==> config.mk <==
export PLATFORM = ihp-sg13g2
export DESIGN_NAME = branch_target_predictor
export DESIGN_NICKNAME = d
export VERILOG_FILES = /design/src/rtl/bp_pkg.sv /design/src/rtl/bp_sat_counter_table.sv /design/src/rtl/branch_target_predictor.sv
export SDC_FILE = /design/constraint.sdc
export NUM_CORES = 2
export LEC_CHECK = 0
export ABC_AREA = 1
export BUFFER_PORTS_ARGS = -buffer_cell sg13g2_buf_2
export CORE_MARGIN = 17
export CORE_UTILIZATION = 60
export CTS_BUF_LIST = sg13g2_buf_4 sg13g2_buf_8 sg13g2_buf_16
export DETAILED_ROUTE_END_ITERATION = 8
export PLACE_DENSITY = 0.88
export SYNTH_ARGS = -nofsm -noshare
export SYNTH_HDL_FRONTEND = slang
export SYNTH_SLANG_ARGS = --single-unit
==> constraint.sdc <==
create_clock -name clk -period 5.59 [get_ports clk]
set_input_delay 1.118 -clock clk [delete_from_list [all_inputs] [get_ports clk]]
set_output_delay 1.118 -clock clk [all_outputs]
set_load 0.005 [all_outputs]
==> src/rtl/bp_pkg.sv <==
// Shared types and helpers for the branch predictor: mode selectors,
// 2-bit counter encodings, BTB entry layout and saturating counter math.
package bp_pkg;

  localparam int unsigned MODE_BIMODAL = 0;
  localparam int unsigned MODE_GSHARE  = 1;

  localparam int unsigned BP_ADDR_W = 32;
  localparam int unsigned BP_TAG_W  = 8;

  typedef enum logic [1:0] {
    SNT = 2'd0,
    WNT = 2'd1,
    WT  = 2'd2,
    ST  = 2'd3
  } ctr_e;

  typedef struct packed {
    logic                 valid;
    logic [BP_TAG_W-1:0]  tag;
    logic [BP_ADDR_W-1:0] target;
    logic                 is_cond;
  } btb_entry_t;

  function automatic logic [1:0] sat_inc(input logic [1:0] c);
    return (c == ST) ? c : c + 2'd1;
  endfunction

  function automatic logic [1:0] sat_dec(input logic [1:0] c);
    return (c == SNT) ? c : c - 2'd1;
  endfunction

endpackage

==> src/rtl/bp_sat_counter_table.sv <==
// Table of 2-bit saturating direction counters: one combinational read port,
// one registered update port, synchronous active-low reset to weakly not-taken.
module bp_sat_counter_table
  import bp_pkg::*;
#(
  parameter int unsigned IDX_W = 4
) (
  input  logic             clk,
  input  logic             reset,
  input  logic [IDX_W-1:0] rd_idx,
  output logic [1:0]       rd_ctr,
  input  logic             upd_en,
  input  logic [IDX_W-1:0] upd_idx,
  input  logic             upd_taken
);

  localparam int unsigned N = 1 << IDX_W;

  logic [1:0] ctr_q [N];
  logic [1:0] ctr_d [N];

  assign rd_ctr = ctr_q[rd_idx];

  always_comb begin
    ctr_d = ctr_q;
    if (upd_en) begin
      ctr_d[upd_idx] = upd_taken ? sat_inc(ctr_q[upd_idx]) : sat_dec(ctr_q[upd_idx]);
    end
  end

  always_ff @(posedge clk) begin
    if (!reset) begin
      for (int i = 0; i < int'(N); i++) begin
        ctr_q[i] <= WNT;
      end
    end else begin
      ctr_q <= ctr_d;
    end
  end

endmodule

==> src/rtl/branch_target_predictor.sv <==
// IF-stage branch predictor: BTB plus 2-bit counter table (bimodal or gshare),
// trained from ID-stage resolution; drives next-PC selection and IF/ID flush.
module branch_target_predictor
  import bp_pkg::*;
#(
  parameter int unsigned ADDR_W = BP_ADDR_W,
  parameter int unsigned IDX_W  = 4,
  parameter int unsigned TAG_W  = BP_TAG_W,
  parameter int unsigned MODE   = MODE_BIMODAL,
  parameter int unsigned GHR_W  = 4,
  parameter int unsigned PERF_W = 16
) (
  input  logic              clk,
  input  logic              reset,
  input  logic              if_valid,
  input  logic [ADDR_W-1:0] if_pc,
  output logic              pred_hit,
  output logic              pred_taken,
  output logic [ADDR_W-1:0] pred_target,
  output logic [GHR_W-1:0]  pred_ghr,
  input  logic              upd_valid,
  input  logic [ADDR_W-1:0] upd_pc,
  input  logic              upd_is_cond,
  input  logic              upd_taken,
  input  logic [ADDR_W-1:0] upd_target,
  input  logic              upd_pred_taken,
  input  logic [ADDR_W-1:0] upd_pred_target,
  input  logic [GHR_W-1:0]  upd_ghr,
  output logic              mispredict,
  output logic [ADDR_W-1:0] redirect_pc,
  output logic [PERF_W-1:0] perf_lookups,
  output logic [PERF_W-1:0] perf_mispredicts
);

  localparam int unsigned BTB_N = 1 << IDX_W;

  function automatic logic [IDX_W-1:0] bidx_f(input logic [ADDR_W-1:0] pc);
    return pc[IDX_W+1:2];
  endfunction

  function automatic logic [TAG_W-1:0] tag_f(input logic [ADDR_W-1:0] pc);
    return pc[IDX_W+TAG_W+1:IDX_W+2];
  endfunction

  function automatic logic [IDX_W-1:0] cidx_f(input logic [ADDR_W-1:0] pc,
                                              input logic [GHR_W-1:0]  ghr);
    if (MODE == MODE_GSHARE) begin
      return bidx_f(pc) ^ IDX_W'(ghr);
    end
    return bidx_f(pc);
  endfunction

  btb_entry_t        btb_q [BTB_N];
  btb_entry_t        btb_d [BTB_N];
  logic [GHR_W-1:0]  ghr_q, ghr_d;
  logic [PERF_W-1:0] perf_lookups_q, perf_lookups_d;
  logic [PERF_W-1:0] perf_mispredicts_q, perf_mispredicts_d;

  btb_entry_t        lk_entry;
  logic              lk_hit;
  logic [1:0]        lk_ctr;
  logic [IDX_W-1:0]  lk_cidx;
  logic [IDX_W-1:0]  upd_cidx;
  logic [IDX_W-1:0]  upd_bidx;
  logic              upd_hit;

  // Lookup path: reads pre-update contents, no bypass from the update port.
  assign lk_entry    = btb_q[bidx_f(if_pc)];
  assign lk_hit      = lk_entry.valid && (TAG_W'(lk_entry.tag) == tag_f(if_pc));
  assign lk_cidx     = cidx_f(if_pc, ghr_q);
  assign pred_hit    = lk_hit;
  assign pred_taken  = lk_hit && (!lk_entry.is_cond || (lk_ctr >= 2'(WT)));
  assign pred_target = pred_taken ? ADDR_W'(lk_entry.target) : if_pc + ADDR_W'(4);
  assign pred_ghr    = ghr_q;

  assign mispredict  = upd_valid &&
                       ((upd_taken != upd_pred_taken) ||
                        (upd_taken && (upd_target != upd_pred_target)));
  assign redirect_pc = upd_taken ? upd_target : upd_pc + ADDR_W'(4);

  assign upd_cidx = cidx_f(upd_pc, upd_ghr);
  assign upd_bidx = bidx_f(upd_pc);
  assign upd_hit  = btb_q[upd_bidx].valid && (TAG_W'(btb_q[upd_bidx].tag) == tag_f(upd_pc));

  bp_sat_counter_table #(
    .IDX_W (IDX_W)
  ) u_ctr_table (
    .clk       (clk),
    .reset     (reset),
    .rd_idx    (lk_cidx),
    .rd_ctr    (lk_ctr),
    .upd_en    (upd_valid && upd_is_cond),
    .upd_idx   (upd_cidx),
    .upd_taken (upd_taken)
  );

  // BTB training: refresh target on a taken hit, allocate on a taken miss.
  always_comb begin
    btb_d = btb_q;
    if (upd_valid && upd_taken) begin
      if (upd_hit) begin
        btb_d[upd_bidx].target = BP_ADDR_W'(upd_target);
      end else begin
        btb_d[upd_bidx].valid   = 1'b1;
        btb_d[upd_bidx].tag     = BP_TAG_W'(tag_f(upd_pc));
        btb_d[upd_bidx].target  = BP_ADDR_W'(upd_target);
        btb_d[upd_bidx].is_cond = upd_is_cond;
      end
    end
  end

  // Global history: mispredict recovery wins over fetch-time speculation.
  always_comb begin
    ghr_d = ghr_q;
    if (MODE == MODE_GSHARE) begin
      if (mispredict) begin
        ghr_d = upd_is_cond ? {upd_ghr[GHR_W-2:0], upd_taken} : upd_ghr;
      end else if (if_valid && lk_hit && lk_entry.is_cond) begin
        ghr_d = {ghr_q[GHR_W-2:0], pred_taken};
      end
    end else begin
      ghr_d = '0;
    end
  end

  always_comb begin
    perf_lookups_d     = perf_lookups_q;
    perf_mispredicts_d = perf_mispredicts_q;
    if (if_valid && (perf_lookups_q != '1)) begin
      perf_lookups_d = perf_lookups_q + PERF_W'(1);
    end
    if (mispredict && (perf_mispredicts_q != '1)) begin
      perf_mispredicts_d = perf_mispredicts_q + PERF_W'(1);
    end
  end

  always_ff @(posedge clk) begin
    if (!reset) begin
      for (int i = 0; i < int'(BTB_N); i++) begin
        btb_q[i] <= '0;
      end
      ghr_q              <= '0;
      perf_lookups_q     <= '0;
      perf_mispredicts_q <= '0;
    end else begin
      btb_q              <= btb_d;
      ghr_q              <= ghr_d;
      perf_lookups_q     <= perf_lookups_d;
      perf_mispredicts_q <= perf_mispredicts_d;
    end
  end

  assign perf_lookups     = perf_lookups_q;
  assign perf_mispredicts = perf_mispredicts_q;

endmodule

==> out/qor.txt <==
========================================================================================
# port buffers                                                                       233
I/O Pins                                                                             242
Final hold viol count                                                                  0
Max clock buf depth                                                                    3
Metal3 routing resource usage after global routing                                 25.7%
Number of warnings issued by yosys                                                     1
Power share of the combinational group                                              6.2%
Post-layout net count                                                               6239
Critical Path Sink Type                                                      output port
Metal4 layer usage reported by global route                                        3.11%
Post-Route Utilization                                                             72.0%
Minimum setup slack after placement                                               161 ps
Worst clock skew                                                                 8.43 ps
Die footprint                                                                 143000 um2
Maximum number of pins on one net before global-route repair                          17
Skew-Pair Late Insertion Delay                                                    350 ps
# clock sinks                                                                        736
Vias in the first global route                                                     37544
Gate Count Post-Synth                                                               4902
Power per cell area                                                           149 nW/um2
Achievable frequency                                                             187 MHz
Initial antenna violation count                                                        0
Mean area per synthesized cell                                                  14.5 um2
Post-route antenna net violation count                                                 0
Clock-pin transition on the worst setup and hold timing paths                      30 ps
Total negative slack                                                                0 ps
Global-route wire length before repair                                            283 mm
Switching power share of the total                                                 17.4%
Path type of the worst min-delay path                                         reg -> reg
Routed Metal2 length                                                             82.0 mm
Post-synthesis to final-layout area growth                                         18.8%
Status                                                                      finished, violations left
Cell at the root of the clock tree                                          sg13g2_buf_16
CP Class                                                                       in -> out
Final-layout fill cell count                                                        4940
Total grt overflow                                                                     0
Max Fanout on Critical Path                                                            6
CTS tree                                                                           built
Hold Path Stages                                                                       2
Final setup slack of the worst path                                               232 ps
Leakage                                                                          2.59 uW
Metal2 usage in global routing                                                     40.5%
Starting density of the core                                                       60.7%
Total power draw                                                                12500 uW
Ant. Diodes                                                                            0
CP startpoint kind                                                             input pin
Synth Cell Area                                                                70800 um2
Core area                                                                     117000 um2
Layout cell share with drive strength beyond 1                                     6.21%
Max-slew violation count                                                               0
Number of max-fanout violations in the final report                                    1
Storage cell area                                                              36100 um2
Number of setup violations in the final report                                         0
Post-synthesis register bit count                                                    736
Total Wirelength                                                                  192 mm
Period utilization                                                                 95.8%
Slew HR                                                                            74.6%
Number of distinct library cells after synthesis                                      33
RSZ-0062 raised after global routing                                               false
Metal4 layer wire length in the routed design                                    27.0 mm
Violated checks                                                             fanout limit
Residual DRC                                                                           0
Gpl congestion                                                                     0.547
Number of max-capacitance violations reported                                          0
Detailed placer's ending HPWL                                                     146 mm
Site Rows                                                                             90
Count of vias placed by the detailed router                                        41171
Routed Metal3 length                                                             80.7 mm
Fraction of power consumed by sequential logic                                     57.7%
Sequential share of the synthesized area                                           50.9%
WL per Instance                                                                  31.4 um
Number of levels the H-tree was split into                                             4
Total Routing Usage GR                                                             17.0%
Clk pwr share                                                                      36.1%
Cells after DPL                                                                     5987
Chip Width                                                                        378 um
Slew at the pin closest to its max-slew limit                                     638 ps
Cell-internal power                                                             10300 uW
Crit path required time                                                          4470 ps
Clock buffer count from CTS                                                          109
Arrival @ worst endpoint                                                         4240 ps
Number of vias per cell                                                             6.75
Sw power                                                                         2180 uW
Die height                                                                        378 um
Worst-case vdd ir drop                                                         0.00513 V
Violation count after the first detailed-route iteration                            4435
Area used by multi-input combinational logic                                   27100 um2
Number of search-and-repair iterations in the first detailed-routing pass              5
Tap Cells                                                                              0
Non-filler cells in the finished layout                                             6102
Post-layout minimum cycle time                                                   5360 ps
Depth of the most critical reg-to-reg path                                            13
Grt peak-use layer                                                                Metal2
========================================================================================
==> Yosys cell counts <==
master              n  area [um2]
sg13g2_xnor2_1     14         203
sg13g2_nor4_1      13         142
sg13g2_nor3_1      65         590
sg13g2_buf_4        3        43.5
sg13g2_xor2_1       9         131
sg13g2_buf_2       34         308
sg13g2_nand2b_1    40         363
sg13g2_nand3b_1    10         127
sg13g2_nand3_1    155        1410
sg13g2_nand2_2      8        87.1
sg13g2_a22oi_1    180        1950
sg13g2_nor2_1     124         900
sg13g2_inv_1      726        3950
sg13g2_nand2b_2     2        29.0
sg13g2_and2_1      14         127
sg13g2_nand2_1    211        1530
sg13g2_tiehi        1        7.26
sg13g2_or3_1        1        12.7
sg13g2_nor2_2       9        98.0
sg13g2_or4_1        7         102
sg13g2_nor2b_1     21         191
sg13g2_a221oi_1    32         464
sg13g2_dfrbpq_1   736       36100
sg13g2_buf_1      449        3260
sg13g2_tielo        1        7.26
sg13g2_a21oi_1   1048        9510
sg13g2_nor3_2       8         131
sg13g2_nand4_1     25         272
sg13g2_a21o_1       9         114
sg13g2_or2_1        3        27.2
sg13g2_and3_1      14         178
sg13g2_o21ai_1    925        8390
sg13g2_buf_8        5         118
==> through the flow <==
step / instance area, um2 / hold WS [ps]
6_report: 84100 / 287
5_1_grt: 84100 / 295
4_1_cts: 84100 / 285
3_5_place_dp: 79000 / 278
3_3_place_gp: 79000 / 275
2_1_floorplan: 76200 / 266
==> cells by family after synthesis <==
logic type | Yosys count | synth area share (%)
flops | 736 | 50.9
other cells | 2 | 0.0205
xor+xnor | 23 | 0.471
buf+inv | 1217 | 10.8
simple gates | 730 | 8.91
compound gates | 2194 | 28.8
==> power groups by stage <==
| stage | logic (uW) | registers (uW) | clock network [uW] |
|---|---|---|---|
| after floorplan | 446 | 7280 | 0 |
| after global placement | 706 | 7280 | 0 |
| after detailed placement | 727 | 7280 | 0 |
| after CTS | 739 | 7230 | 4480 |
| after global routing | 841 | 7230 | 4660 |
| final | 775 | 7230 | 4510 |
==> critical path, stage by stage <==
cell and delay (ps):
sg13g2_buf_2 130, sg13g2_nand2_2 190, sg13g2_nor3_2 200, sg13g2_nand4_1 260, sg13g2_nor3_2 240, sg13g2_nand4_1 170, sg13g2_buf_4 120, sg13g2_nor3_2 140
sg13g2_nand4_1 230, sg13g2_nor3_2 180, sg13g2_nand4_1 270, sg13g2_nor3_2 310, sg13g2_nand2_2 110, sg13g2_xor2_1 120, sg13g2_a21oi_1 270, sg13g2_buf_2 170
==> final cells by class <==
cell class / count / area share, %
flip-flops and latches: 736 / 42.9
multi-input cells: 2947 / 32.2
repair buffers: 840 / 7.77
tie cells: 740 / 6.38
clock buffers: 113 / 6.09
inverters: 726 / 4.70
==> layout by cell type (no fill, tap or decap), drive strengths merged, types with 21 or more instances in the layout <==
master,n
nor2,133
nand2,219
nor3,73
a22oi,180
a221oi,32
nand3,155
dfrbpq,736
a21oi,1048
nand4,25
tiehi,736
o21ai,925
buf,953
nand2b,42
inv,726
nor2b,21
==> layer usage <==
layer	up-vias	share of wire, %
Metal5	-	1.0
Metal4	164	14
Metal3	3383	42
Metal2	18796	43
Metal1	18828	-
==> flip-flops by register name, summed over array words and instances (netlist names) <==
signal             flops
btb_q                672
u_ctr_table.ctr_q     32
perf_lookups          16
perf_mispredicts      16
==> worst paths after layout <==
check / slack, ps / startpoint / endpoint
setup / recovery: 230 / if_pc[2] / pred_target[29]
hold / removal: 290 / btb_q[522] / btb_q[522]
setup reg to reg: 3050 / btb_q[580] / btb_q[334]
hold reg to reg: 290 / btb_q[522] / btb_q[522]
==> repair_timing <==
action | in CTS | in global routing
endpoints found under the setup margin | 0 | 2
resized for setup | 0 | 0
setup buffers | 0 | 2
hold buffers | 0 | 0
hold endpoints to repair | 0 | 0
(Power assumes the default switching activity.)
